**config.mk**
```make
export PLATFORM = asap7
export DESIGN_NAME = plca_status_ctrl
export DESIGN_NICKNAME = d
export VERILOG_FILES = /design/src/rtl/plca_pkg.sv /design/src/rtl/plca_down_counter.sv /design/src/rtl/plca_status_ctrl.sv
export SDC_FILE = /design/constraint.sdc
export NUM_CORES = 1
export LEC_CHECK = 0
export BUFFER_PORTS_ARGS = -buffer_cell BUFx2_ASAP7_75t_R
export CORE_UTILIZATION = 45
export CORNER = WC
export DETAILED_ROUTE_END_ITERATION = 10
export PLACE_DENSITY = 0.74
export SKIP_LAST_GASP = 1
export SYNTH_ARGS = -nofsm -noshare
export SYNTH_HDL_FRONTEND = slang
export SYNTH_SLANG_ARGS = --single-unit
```
**constraint.sdc**
```tcl
# times in ps, capacitances in fF
create_clock -name clk -period 645 [get_ports clk]
set_input_delay 64.5 -clock clk [delete_from_list [all_inputs] [get_ports clk]]
set_output_delay 64.5 -clock clk [all_outputs]
set_load 5 [all_outputs]
```
**src/rtl/plca_pkg.sv**
```systemverilog
// Shared definitions for the PLCA status controller: state encoding,
// default timing constants and a state-to-status helper.
package plca_pkg;

  // State encoding, also driven out on the state port.
  localparam logic [1:0] DISABLED   = 2'd0;
  localparam logic [1:0] INACTIVE   = 2'd1;
  localparam logic [1:0] ACTIVE     = 2'd2;
  localparam logic [1:0] HYSTERESIS = 2'd3;

  // Defaults for a 25 MHz clock.
  localparam int STATUS_CYCLES_DEF = 3253;  // 130090 ns, rounded up
  localparam int HYST_CYCLES_DEF   = 250;   // 10000 ns
  localparam int CNT_W_DEF         = 16;

  // plca_status is OK in ACTIVE and in HYSTERESIS.
  function automatic logic status_of(input logic [1:0] st);
    status_of = (st == ACTIVE) || (st == HYSTERESIS);
  endfunction

endpackage

```
**src/rtl/plca_down_counter.sv**
```systemverilog
// Loadable down counter with synchronous clear and a zero flag.
// Decrement saturates at zero so the count never wraps.
module plca_down_counter #(
  parameter int CNT_W = 16
) (
  input  logic             clk,
  input  logic             reset_n,
  input  logic             clr,
  input  logic             load,
  input  logic [CNT_W-1:0] load_val,
  input  logic             dec,
  output logic             zero
);

  logic [CNT_W-1:0] count_r;

  // Count register: clear wins over load, load wins over decrement.
  always_ff @(posedge clk or negedge reset_n) begin
    if (!reset_n) begin
      count_r <= {CNT_W{1'b0}};
    end else if (clr) begin
      count_r <= {CNT_W{1'b0}};
    end else if (load) begin
      count_r <= load_val;
    end else if (dec && (count_r != {CNT_W{1'b0}})) begin
      count_r <= count_r - {{(CNT_W-1){1'b0}}, 1'b1};
    end else begin
      count_r <= count_r;
    end
  end

  assign zero = (count_r == {CNT_W{1'b0}});

endmodule

```
**src/rtl/plca_status_ctrl.sv**
```systemverilog
// PLCA status controller: tracks BEACON activity and reports plca_status.
// Optional feature macro: PLCA_STATUS_HYST_EN adds the HYSTERESIS state,
// which holds plca_status OK for HYST_CYCLES after the status timer expires.
// Without it, ACTIVE expiry returns straight to INACTIVE.
module plca_status_ctrl
  import plca_pkg::*;
#(
  parameter int STATUS_CYCLES = STATUS_CYCLES_DEF,
  parameter int HYST_CYCLES   = HYST_CYCLES_DEF,
  parameter int CNT_W         = CNT_W_DEF
) (
  input  logic       clk,
  input  logic       reset_n,
  input  logic       plca_en,
  input  logic       plca_reset,
  input  logic       beacon_rx,
  input  logic       beacon_tx,
  output logic       plca_status,
  output logic       status_timer_done,
  output logic       status_timer_not_done,
  output logic [1:0] state,
  output logic       status_chg
);

  // Timing parameters must fit the counter and be non-zero.
  if ((STATUS_CYCLES < 32'sd1) || (64'(STATUS_CYCLES) >= (64'd1 << CNT_W))) begin : g_bad_status
    $error("plca_status_ctrl: STATUS_CYCLES out of range for CNT_W");
  end
  if ((HYST_CYCLES < 32'sd1) || (64'(HYST_CYCLES) >= (64'd1 << CNT_W))) begin : g_bad_hyst
    $error("plca_status_ctrl: HYST_CYCLES out of range for CNT_W");
  end

  localparam logic [CNT_W-1:0] STATUS_LOAD = CNT_W'(STATUS_CYCLES - 1);
`ifdef PLCA_STATUS_HYST_EN
  localparam logic [CNT_W-1:0] HYST_LOAD   = CNT_W'(HYST_CYCLES - 1);
`endif

  logic [1:0]       rst_sync_r;
  logic             run_s;
  logic [1:0]       state_r;
  logic [1:0]       state_nxt_s;
  logic             plca_status_r;
  logic             done_r;
  logic             not_done_r;
  logic             status_chg_r;
  logic             beacon_s;
  logic             abort_s;
  logic             done_nxt_s;
  logic             cnt_clr_s;
  logic             cnt_load_s;
  logic [CNT_W-1:0] cnt_load_val_s;
  logic             cnt_dec_s;
  logic             cnt_zero_s;

  // Two-flop reset release: logic stays idle until both flops are set.
  always_ff @(posedge clk or negedge reset_n) begin
    if (!reset_n) begin
      rst_sync_r <= 2'b00;
    end else begin
      rst_sync_r <= {rst_sync_r[0], 1'b1};
    end
  end

  assign run_s = rst_sync_r[1];

  // Shared timer for the status and hysteresis phases.
  plca_down_counter #(
    .CNT_W (CNT_W)
  ) u_timer (
    .clk      (clk),
    .reset_n  (reset_n),
    .clr      (cnt_clr_s),
    .load     (cnt_load_s),
    .load_val (cnt_load_val_s),
    .dec      (cnt_dec_s),
    .zero     (cnt_zero_s)
  );

  // Next-state and timer control; disable/soft reset beats beacon and expiry.
  always_comb begin
    beacon_s       = beacon_rx | beacon_tx;
    abort_s        = ~plca_en | plca_reset;
    state_nxt_s    = state_r;
    cnt_clr_s      = 1'b0;
    cnt_load_s     = 1'b0;
    cnt_load_val_s = STATUS_LOAD;
    cnt_dec_s      = 1'b0;
    done_nxt_s     = 1'b0;
    if (!run_s) begin
      state_nxt_s = DISABLED;
      cnt_clr_s   = 1'b1;
    end else begin
      case (state_r)
        DISABLED: begin
          cnt_clr_s = 1'b1;
          if (!abort_s) begin
            state_nxt_s = INACTIVE;
          end else begin
            state_nxt_s = DISABLED;
          end
        end
        INACTIVE: begin
          if (abort_s) begin
            state_nxt_s = DISABLED;
            cnt_clr_s   = 1'b1;
          end else if (beacon_s) begin
            state_nxt_s = ACTIVE;
            cnt_load_s  = 1'b1;
          end else begin
            state_nxt_s = INACTIVE;
          end
        end
        ACTIVE: begin
          if (abort_s) begin
            state_nxt_s = DISABLED;
            cnt_clr_s   = 1'b1;
          end else if (beacon_s) begin
            state_nxt_s = ACTIVE;
            cnt_load_s  = 1'b1;
          end else if (cnt_zero_s) begin
            done_nxt_s = 1'b1;
`ifdef PLCA_STATUS_HYST_EN
            state_nxt_s    = HYSTERESIS;
            cnt_load_s     = 1'b1;
            cnt_load_val_s = HYST_LOAD;
`else
            state_nxt_s = INACTIVE;
            cnt_clr_s   = 1'b1;
`endif
          end else begin
            state_nxt_s = ACTIVE;
            cnt_dec_s   = 1'b1;
          end
        end
`ifdef PLCA_STATUS_HYST_EN
        HYSTERESIS: begin
          if (abort_s) begin
            state_nxt_s = DISABLED;
            cnt_clr_s   = 1'b1;
          end else if (beacon_s) begin
            state_nxt_s = ACTIVE;
            cnt_load_s  = 1'b1;
          end else if (cnt_zero_s) begin
            state_nxt_s = INACTIVE;
            cnt_clr_s   = 1'b1;
          end else begin
            state_nxt_s = HYSTERESIS;
            cnt_dec_s   = 1'b1;
          end
        end
`endif
        default: begin
          state_nxt_s = DISABLED;
          cnt_clr_s   = 1'b1;
        end
      endcase
    end
  end

  // State and output registers; every output is a flop.
  always_ff @(posedge clk or negedge reset_n) begin
    if (!reset_n) begin
      state_r       <= DISABLED;
      plca_status_r <= 1'b0;
      done_r        <= 1'b0;
      not_done_r    <= 1'b0;
      status_chg_r  <= 1'b0;
    end else begin
      state_r       <= state_nxt_s;
      plca_status_r <= status_of(state_nxt_s);
      done_r        <= done_nxt_s;
      not_done_r    <= (state_nxt_s == ACTIVE);
      status_chg_r  <= (status_of(state_nxt_s) != plca_status_r);
    end
  end

  assign state                 = state_r;
  assign plca_status           = plca_status_r;
  assign status_timer_done     = done_r;
  assign status_timer_not_done = not_done_r;
  assign status_chg            = status_chg_r;

endmodule

```
* Word-level counts from Yosys, hierarchy flattened
Index checks and enable logic that the tools add are counted. W data, S select, Z words.
Word-level totals: logic and storage cells 52, output and inout port bits 6, bits in latches 0, flip-flop bits (word level) 24, RAM bits 0, bits of input ports 6, memories kept 0, bits in read-only memories 0
Cells by class: div/mod/pow operators 0, mux-type cells 29, add/subtract/negate cells 1, bitwise logic cells 3, multipliers 0, reduce and logical (&&, ||, !) cells 7, magnitude comparators 0, equal/unequal tests 5, shift operators 0
Operators with widths (number):
- $mux W16 | 3
- $mux W1 | 18
- $logic_not A16 Y1 | 1
- $reduce_bool A16 Y1 | 1
- $sub A16 B1 Y16 const B | 1
- $mux W2 | 6
- $eq A2 B2 Y1 const B | 3
- $pmux W2 S3 | 1
- $reduce_bool A3 Y1 | 1
- $eq A2 B1 Y1 const B | 1
- $logic_not A2 Y1 | 1
- $or A1 B1 Y1 | 2
- $pmux W1 S2 | 1
- $reduce_or A2 Y1 | 1
- $logic_and A1 B1 Y1 | 1
- $logic_or A1 B1 Y1 | 1
- $ne A1 B1 Y1 | 1
- $not A1 Y1 | 1

* Longest topological paths before layout
Gate-level depths: netlist of run 1.
depth in word-level cells 10, mapped depth 7, depth with buffers taken out 5

* By module
From an unflattened synthesis of run 1, not the netlist that was laid out.
Second synthesis, totals: cell total of the unflattened synthesis 189, area total of the unflattened synthesis 24.859 um^2
By module, submodules not included:
- plca_down_counter | cells each 149, times used 1, area each 19.318 um^2, sequential area each 6.065 um^2
- plca_status_ctrl | cells each 40, times used 1, area each 5.540 um^2, sequential area each 2.274 um^2

* Worst setup path after synthesis of run 1
OpenSTA, ideal clock, no wires.
kind register to register, start point register rst_sync_r[1], end point register u_timer.count_r[3], library setup time 33.1 ps, arrival 372.4 ps, data required time 611.9 ps, slack 239.5 ps, period minus slack after synthesis 405.5 ps, cell stages (with the launch flop) 6, path buffers 0, path through DFFASRHQNx1 > OR2x2 > OR5x1 > OR4x1 > XOR2x2 > AND2x4
On the way: cells in the longest elaborated chain, start to end 3, elaborated cells on any way between the ends 7, those cells by class mux (5); reduce/logical (2)
RTL lines:
- start: declaration | RTL line plca_status_ctrl.sv:38 | logic [1:0] rst_sync_r;
- start signal: assignment | RTL line plca_status_ctrl.sv:60 | rst_sync_r <= {rst_sync_r[0], 1'b1};
- $mux W1 | RTL line plca_status_ctrl.sv:89 | if (!run_s) begin
- $mux W16 / $logic_and A1 B1 Y1 (equally long branches) | RTL line plca_down_counter.sv:23, plca_down_counter.sv:25
- $mux W16 / $reduce_bool A3 Y1 (equally long branches)
- end signal: assignment | RTL line plca_down_counter.sv:20 | count_r <= {CNT_W{1'b0}};
- end signal: assignment | RTL line plca_down_counter.sv:22 | count_r <= {CNT_W{1'b0}};
- end signal: assignment | RTL line plca_down_counter.sv:24 | count_r <= load_val;
- end: declaration | RTL line plca_down_counter.sv:15 | logic [CNT_W-1:0] count_r;
Parallel ways exist; a longest one is shown, timed or not. A chain may end at the register's enable or synchronous reset.

* Worst setup path in the final report of run 1
start point register u_timer.count_r[2], end point register u_timer.count_r[13]
On the way: cells in the longest elaborated chain, start to end 8, elaborated cells on any way between the ends 18, those cells by class add/sub (1); mux (13); reduce/logical (4)
RTL lines:
- branches (longest 8 deep; another with $sub A16 B1 Y16)
Several ways; the timed one is not identified. The select of a mux whose other input is x is not followed.

==> out/results.tsv, run 1 <==
stage	metric	value	unit
power_and_ir_drop	part of the power in the clock network	40.5	%
timing	ratio of final minimum period to clock period	70.05	%
timing	hold slack final	2.446	ps
power_and_ir_drop	leakage power	0.2920	uW
power_and_ir_drop	cell internal pwr	28.10	uW
detailed_routing	Pre-antenna DRT Iters	2	
clocking	CTS tree	built	
synthesis	Avg Inst Size Synth	0.1435	um2
synthesis	warnings from Yosys	1	
detailed_routing	average detailed-routed wire length per instance	1.617	um
die	chip height	8.823	um
detailed_routing	count of vias placed by the detailed router	1454	
synthesis	number of standard cells after synthesis	146	
power_and_ir_drop	proportion of power drawn by combinational gates	14.7	%
timing	Post-Route Setup TNS	0	ps
timing	final count of hold timing violations	0	
power_and_ir_drop	power density of the placed cells	1766	nW/um2
timing	unrepaired setup endpoints after global routing	false	
critical_path	CP Capture Point	u_timer.count_r[13]	
final_layout	signed area change from the synthesized netlist to the final layout	13.02	%
clocking	Clk Latency, worst-skew pair	72	ps
clocking	CTS resizes	0	
final_layout	number of nets in the final layout	181	
final_layout	antenna fix cells	0	
placed_design	final weighted congestion in routability-driven placement	0.5128	
critical_path	critical path class	flop to flop	
die	area of the die	77.85	um2
placed_design	detailed placement HPWL	275.7	um
detailed_routing	antenna viol nets, final	0	
detailed_routing	wire length after detailed routing	359	um
power_and_ir_drop	maximum vdd drop	0.0006552	V
final_layout	post-route cell area	23.68	um2
critical_path	path depth of the worst reg2reg path	5	
critical_path	CP Launch Point	u_timer.count_r[2]	
global_routing	wire length of the first global-routing pass	598	um
timing	fmax	2213	MHz
global_routing	pin count of the biggest net entering global routing	23	
synthesis	Async S/R FF share, synth	100.0	%
status	result of the run	finished, final reports clean	
critical_path	startpoint of the worst-slack reg-to-reg timing path	u_timer.count_r[2]	
timing	worst slew pin tran	171.4	ps
clocking	post-CTS setup buffer count	0	
timing	Setup violations, final	0	
synthesis	post-synthesis cell type count	31	
global_routing	number of global-route vias before repair	1308	
die	width of the die	8.823	um
timing	Pins Over Slew Limit	0	
die	number of ports placed on the die boundary	12	
job	reported max-cap violation count	0	
die	number of standard-cell rows in the floorplan	24	
power_and_ir_drop	switching part of the total power	32.11	%
critical_path	worst reg2reg setup slack	193	ps
die	area of the placeable core	43.74	um2
timing	clock tree skew after final layout	8.794	ps
global_routing	final global-route overflow total	0	
critical_path	type of element capturing the critical path	flop	
synthesis	most frequently used flop master after synthesis	DFFASRHQNx1_ASAP7_75t_R	
synthesis	share of synthesized area occupied by flip-flops and latches	39.81	%
detailed_routing	initial detailed-routing violation count	70	
detailed_routing	DRC viols	0	
synthesis	number of synthesized register bits	22	
die	Initial Util	47.90	%
clocking	clock slew seen by the registers of the worst setup and hold paths	57	ps
final_layout	fraction of layout cells with a size suffix above 1	30.46	%
placed_design	Buffers on Ports	11	
power_and_ir_drop	sequential share of power	44.8	%
critical_path	Max FO, Critical Path	10	
worst_hold_path	Hold/Removal Path Class	input pin to asynchronous set/reset pin	
global_routing	combined global-route utilization of all metal layers	5.959	%
critical_path	crit start category	flop	
clocking	TritonCTS Buffers	3	
critical_path	Critical R2R Capture	u_timer.count_r[13]	
synthesis	Mapped Area	20.95	um2
timing	final critical path time including I/O delays and setup	451.8	ps
clocking	CTS H-tree depth	1	
clocking	clock sink total	22	
timing	Max transition margin	46.45	%
power_and_ir_drop	net switching power	13.43	uW
detailed_routing	via count normalized by instance count	6.550	
critical_path	WP data arrival	520	ps
clocking	maximum buffer depth of the clock tree	2	
placed_design	DP Area	23.28	um2
clocking	number of buffers inserted by hold repair at cts	0	
critical_path	worst endpoint required time	713	ps
clocking	clk root buf	BUFx2_ASAP7_75t_R	
==> final cells by class <==
cell class	instances	area [um2]
Tap cell	48	1.400
Fill cell	231	20.06
Timing Repair Buffer	11	0.8019
Clock buffer	4	0.3937
Inverter	14	0.6853
Sequential cell	22	8.340
Multi-Input combinational cell	100	11.05
Tie cell	23	1.006
==> metrics by stage <==
stage          utilization [%]  cells  power [uW]  setup slack, ps
4_1_cts                  54.13    222       42.02            194.0
6_report                 54.13    222       41.82            193.2
5_1_grt                  54.13    222       43.53            177.4
2_1_floorplan                -    168       24.11            239.5
3_5_place_dp             53.23    218       25.42            204.2
3_3_place_gp             53.23    218       25.31            205.1
==> power groups by stage <==
stage | logic (uW) | clock network (uW) | registers (uW)
final | 6.15 | 16.9 | 18.7
after detailed placement | 6.06 | 0 | 19.4
after floorplan | 5.00 | 0 | 19.1
after global placement | 5.98 | 0 | 19.3
after CTS | 6.08 | 17.2 | 18.7
after global routing | 6.49 | 18.3 | 18.8
==> cells in the mapped netlist, types with 2 or more instances <==
cell type	instances	area [um2]
OAI21x1_ASAP7_75t_R	4	0.4666
AOI21x1_ASAP7_75t_R	2	0.2333
OA211x2_ASAP7_75t_R	2	0.2333
INVx1_ASAP7_75t_R	11	0.4811
OR5x1_ASAP7_75t_R	3	0.3499
AO21x1_ASAP7_75t_R	3	0.2624
AND5x1_ASAP7_75t_R	3	0.3499
AND3x2_ASAP7_75t_R	3	0.3062
BUFx3_ASAP7_75t_R	2	0.1750
BUFx2_ASAP7_75t_R	5	0.3645
DFFASRHQNx1_ASAP7_75t_R	22	8.340
AND2x4_ASAP7_75t_R	8	1.166
INVx2_ASAP7_75t_R	2	0.1166
OA21x2_ASAP7_75t_R	3	0.3062
XNOR2x2_ASAP7_75t_R	5	0.8019
AND2x2_ASAP7_75t_R	4	0.3499
NAND2x1_ASAP7_75t_R	11	0.9623
OR4x1_ASAP7_75t_R	7	0.7144
AND3x1_ASAP7_75t_R	8	0.6998
OR2x2_ASAP7_75t_R	3	0.2624
AND4x1_ASAP7_75t_R	11	1.123
BUFx6f_ASAP7_75t_R	2	0.2916
XOR2x2_ASAP7_75t_R	5	0.8019
OR3x1_ASAP7_75t_R	7	0.6124
NOR2x1_ASAP7_75t_R	4	0.3499
==> routing by layer <==
metal | GRT usage (%) | routed length (um)
M2 | 14.15 | 143
M6 | 0 | 0
M5 | 1.559 | 9
M7 | 0 | 0
M3 | 11.39 | 176
M4 | 1.916 | 30
==> critical path, cell delays in order (launching register included) <==
cell                     delay (ps)
DFFASRHQNx1_ASAP7_75t_R         122
AND4x2_ASAP7_75t_R               81
AND4x1_ASAP7_75t_R               91
INVx2_ASAP7_75t_R                23
OA211x2_ASAP7_75t_R              80
AND2x4_ASAP7_75t_R               47
==> cells by family after synthesis <==
logic type      Yosys count  synth area share, %
compound gates           15                7.794
simple gates             75                37.30
flops                    22                39.81
xor+xnor                 10                7.655
buf+inv                  23                7.237
other cells               1               0.2088
==> sequential cells by signal, summed over array words and instances, names as in the netlist <==
name,flops
status_chg,1
status_timer_done,1
status_timer_not_done,1
rst_sync_r,2
u_timer.count_r,16
state,1
==> worst min path at each step <==
| stage | slack (ps) | cells past startpoint | endpoint | startpoint |
|---|---|---|---|---|
| 5_1_grt | 1 | 1 | u_timer.count_r[14] | reset_n |
| 6_report | 2 | 1 | u_timer.count_r[14] | reset_n |
| 3_3_place_gp | 70 | 1 | rst_sync_r[1] | rst_sync_r[0] |
| 2_1_floorplan | 36 | 0 | rst_sync_r[0] | reset_n |
| 4_1_cts | 4 | 1 | u_timer.count_r[14] | reset_n |
| 3_5_place_dp | 71 | 1 | rst_sync_r[1] | rst_sync_r[0] |
==> cells in the final DEF, fill, tap and decap left out, types with 3 or more instances in the layout <==
cell type                instances
TIEHIx1_ASAP7_75t_R             23
AND3x1_ASAP7_75t_R               8
AND2x4_ASAP7_75t_R               8
INVx1_ASAP7_75t_R               11
OR3x1_ASAP7_75t_R                7
DFFASRHQNx1_ASAP7_75t_R         22
AND2x2_ASAP7_75t_R               4
XOR2x2_ASAP7_75t_R               5
NOR2x1_ASAP7_75t_R               4
AND4x1_ASAP7_75t_R              11
XNOR2x2_ASAP7_75t_R              5
AO21x1_ASAP7_75t_R               3
OA21x2_ASAP7_75t_R               3
OR4x1_ASAP7_75t_R                7
OR2x2_ASAP7_75t_R                3
AND5x1_ASAP7_75t_R               3
NAND2x1_ASAP7_75t_R             11
OR5x1_ASAP7_75t_R                3
BUFx2_ASAP7_75t_R               14
AND3x2_ASAP7_75t_R               3
OAI21x1_ASAP7_75t_R              4
(Power assumes the default switching activity.)
==> inputs of run 2 (changes only) <==
- ABC_AREA: not set -> 1
- PLACE_DENSITY: 0.74 -> 0.77
- clock period: 645 -> 380 ps (I/O delays scaled with it)
==> run 2 against run 1 <==
The flow now finishes with violations (setup timing). Fmax up 14%. Register-to-register slack worse by 210 ps. Combinational power rose to 2.6 times the previous value. Worst hold slack about the same. Non-clock buffer count up 47. Power up 66%. Setup slack worse by 210 ps. Clock-buffer cell count down 1. Utilization up 8.5 points. Clock power up 31%. Critical path type unchanged. Largest power group unchanged. Highest routed layer unchanged.
==> out/results.tsv, run 2 <==
stage	metric	value	unit	change
synthesis	Mapped Area	22.56	um2	+7.7%
final_layout	# fillers	257		+11%
global_routing	M3 Usage GRT	13.25	%	+1.9 points
synthesis	proportion of netlist area held by the largest area contributor	36.97	%	-2.8 points
global_routing	final global-route overflow total	0		unchanged
timing	Pins Over Slew Limit	0		unchanged
power_and_ir_drop	leakage power	0.3873	uW	+33%
placed_design	final weighted congestion in routability-driven placement	0.4833		-5.8%
synthesis	most repeated cell in the gate-level netlist after synthesis	INVx1_ASAP7_75t_R		
synthesis	Post-synth top cells	INVx1_ASAP7_75t_R, DFFASRHQNx1_ASAP7_75t_R, NAND2x1_ASAP7_75t_R		
status	result of the run	finished with violations		
detailed_routing	via count normalized by instance count	5.372		-18%
final_layout	largest register by flop count	u_timer.count_r		
critical_path	startpoint of the worst-slack reg-to-reg timing path	u_timer.count_r[4]		
timing	fmax	2517	MHz	+14%
critical_path	Max FO, Critical Path	3		-7
critical_path	worst endpoint required time	430	ps	-283 ps
die	number of ports placed on the die boundary	12		unchanged
clocking	CTS tree	built		
timing	final count of hold timing violations	0		unchanged
critical_path	crit start category	flop		
synthesis	share of synthesized area occupied by flip-flops and latches	36.97	%	-2.8 points
detailed_routing	DRC viols	0		unchanged
placed_design	Buffers on Ports	11		unchanged
timing	clock tree skew after final layout	7.778	ps	-1.016 ps
clocking	clk root buf	BUFx2_ASAP7_75t_R		
synthesis	post-synthesis cell type count	24		-23%
critical_path	path depth of the worst reg2reg path	9		+4
critical_path	worst reg2reg setup slack	-17	ps	-210 ps
synthesis	Avg Inst Size Synth	0.1319	um2	-8.1%
clocking	Clk Latency, worst-skew pair	71	ps	about the same
timing	Max transition margin	53.24	%	+6.8 points
die	area of the placeable core	47.39	um2	+8.3%
timing	Worst Slack Setup Final	-17.24	ps	-210.4 ps
critical_path	maximum cell stage delay along the critical path	109	ps	-13 ps
final_layout	antenna fix cells	0		unchanged
critical_path	total buffers and inverters traversed by the critical path	3		+2
global_routing	wire length of the first global-routing pass	638	um	+6.7%
synthesis	most frequently used flop master after synthesis	DFFASRHQNx1_ASAP7_75t_R		
die	chip height	9.079	um	+2.9%
global_routing	pin count of the biggest net entering global routing	23		unchanged
synthesis	number of standard cells after synthesis	171		+17%
synthesis	Async S/R FF share, synth	100.0	%	unchanged
placed_design	Placed Cells incl. Taps	289		+33%
timing	final critical path time including I/O delays and setup	397.2	ps	-54.55 ps
clocking	maximum buffer depth of the clock tree	2		unchanged
die	Initial Util	47.60	%	-0.30 points
final_layout	most common library cell in the layout ignoring fill and taps	BUFx2_ASAP7_75t_R		
final_layout	post-route cell area	29.66	um2	+25%
critical_path	Cell Chain, Critical Path	BUFx3, NAND2x1, NOR2x1, NAND3x2, BUFx3, NOR3x1, NAND3x1, INVx1, NOR2x1		
final_layout	number of nets in the final layout	259		+43%
final_layout	signed area change from the synthesized netlist to the final layout	31.48	%	
critical_path	CP max-delay cell	DFFASRHQNx1_ASAP7_75t_R		
global_routing	routing usage on M2	13.91	%	-0.24 points
timing	unrepaired setup endpoints after global routing	true		
final_layout	share of the core filled with cells in the final layout	62.58	%	+8.5 points
final_layout	Regs by FF count	u_timer.count_r x16, rst_sync_r x2		
global_routing	combined global-route utilization of all metal layers	6.334	%	+0.37 points
detailed_routing	antenna viol nets, final	0		unchanged
synthesis	cell type with the highest aggregate area in the netlist	DFFASRHQNx1_ASAP7_75t_R		
detailed_routing	count of vias placed by the detailed router	1617		+11%
final_layout	fraction of layout cells with a size suffix above 1	38.25	%	+7.8 points
placed_design	detailed placement HPWL	316.4	um	+15%
synthesis	most area-consuming cells after synthesis	DFFASRHQNx1_ASAP7_75t_R, OAI21x1_ASAP7_75t_R, NAND2x1_ASAP7_75t_R		
placed_design	DP Area	28.52	um2	+22%
die	number of standard-cell rows in the floorplan	25		+4.2%
timing	hold slack final	2.453	ps	+0.006980 ps
power_and_ir_drop	maximum vdd drop	0.0008453	V	+29%
detailed_routing	wire length after detailed routing	394	um	+9.7%
clocking	clock sink total	22		unchanged
synthesis	warnings from Yosys	1		unchanged
worst_hold_path	Hold/Removal Path Class	input pin to asynchronous set/reset pin		
clocking	TritonCTS Buffers	3		unchanged
status	failing checks	setup timing		
clocking	clock slew seen by the registers of the worst setup and hold paths	58	ps	about the same
critical_path	Critical R2R Capture	u_timer.count_r[15]		
timing	Setup violations, final	15		+15
critical_path	critical path class	flop to flop		
synthesis	number of synthesized register bits	22		unchanged
global_routing	layer with the highest usage	M2		
die	width of the die	9.079	um	+2.9%
timing	ratio of final minimum period to clock period	104.5	%	+34 points
detailed_routing	initial detailed-routing violation count	37		-47%
detailed_routing	average detailed-routed wire length per instance	1.309	um	-19%
global_routing	number of global-route vias before repair	1515		+16%
critical_path	WP data arrival	448	ps	-72 ps
final_layout	commonest cells after routing, fill and taps aside	BUFx2_ASAP7_75t_R, INVx1_ASAP7_75t_R, TIEHIx1_ASAP7_75t_R, DFFASRHQNx1_ASAP7_75t_R, NAND2x1_ASAP7_75t_R		
timing	worst slew pin tran	149.6	ps	-21.71 ps
final_layout	area of the multi-input gates	12.47	um2	+13%
die	area of the die	82.43	um2	+5.9%
final_layout	final instance count without filler cells	301		+36%
final_layout	flip-flop count of the largest register, all copies and words added	16		unchanged
power_and_ir_drop	power density of the placed cells	2345	nW/um2	+33%
critical_path	Top delay family on crit path	simple AND/OR/NAND/NOR gates		
critical_path	type of element capturing the critical path	flop		
global_routing	routing usage on M4	1.138	%	-0.78 points
detailed_routing	Pre-antenna DRT Iters	2		unchanged
final_layout	Sequential Area	8.340	um2	unchanged
job	reported max-cap violation count	0		unchanged
clocking	CTS H-tree depth	1		unchanged
-- run 2: changes by cell type in the layout (fill, tap and decap cells not counted), sizes merged, moves of 12 or more --
| cell | delta |
|---|---|
| BUF | +46 |
| INV | +21 |
| NAND2 | +16 |
| AOI21 | +14 |
| OAI21 | +13 |
| NOR2 | +12 |
-- run 2: metrics by stage --
stage | setup TNS [ps] | setup WS [ps] | total power (uW)
finish | -166.5 | -17.24 | 69.53
global route | -457.7 | -35.06 | 71.82
CTS | -38.30 | -7.784 | 69.23
detailed placement | -24.61 | -9.318 | 47.43
global placement | -6.289 | -4.686 | 47.27
floorplan | -438.5 | -37.47 | 42.41
-- run 2: cells by family (layout without fill, tap and decap cells) --
kind of cell	count (synthesis)	count (layout)	share of synthesized area, %
DFF	22	22	36.97
AOI/OAI and AO/OA	39	39	20.43
buffers and inverters	38	96	8.145
other	1	23	0.1939
and+or+nand+nor	66	66	30.70
xor gates and xnor gates	5	5	3.555
-- run 2: layout make-up --
cell class                      count  area share, %
Inverter                           35          5.556
Clock buffer                        3         0.7375
Timing Repair Buffer               58          15.24
Tap cell                           50          4.916
Tie cell                           23          3.392
Sequential cell                    22          28.12
Multi-Input combinational cell    110          42.04
-- run 2: per-layer routing --
| metal | wire length [um] | part of all wire, % |
|---|---|---|
| M7 | 0 | 0 |
| M6 | 0 | 0 |
| M5 | 14 | 3.6 |
| M4 | 23 | 5.8 |
| M3 | 206 | 52 |
| M2 | 150 | 38 |
-- run 2: where the power goes --
part / leakage [uW] / internal, uW / switching (uW)
sequential: 0.0411 / 31.1 / 0.529
clock: 0.00283 / 6.42 / 15.7
combinational: 0.343 / 6.28 / 9.21
total: 0.387 / 43.8 / 25.4
-- run 2: what timing repair did --
| action | CTS | global route |
|---|---|---|
| hold buffers | 1 | 0 |
| endpoints found under the setup margin | 12 | 16 |
| resized for setup | 3 | 5 |
| hold endpoints to repair | 22 | 0 |
| pin swaps | 6 | 8 |
| setup buffers | 5 | 3 |
-- run 2: how the worst max path moves through the flow --
stage,start,endpoint,depth (start not counted)
4_1_cts,u_timer.count_r[4],u_timer.count_r[13],8
3_3_place_gp,u_timer.count_r[1],u_timer.count_r[15],8
2_1_floorplan,u_timer.count_r[0],u_timer.count_r[10],7
5_1_grt,u_timer.count_r[4],u_timer.count_r[2],9
3_5_place_dp,u_timer.count_r[1],u_timer.count_r[15],8
6_report,u_timer.count_r[4],u_timer.count_r[15],9
-- run 2: worst reg2reg max path, delay by kind of cell, from the launching register on --
kind          cells  stage delay [ps]
buf+inv           3               98
flops             1              109
simple gates      6              172
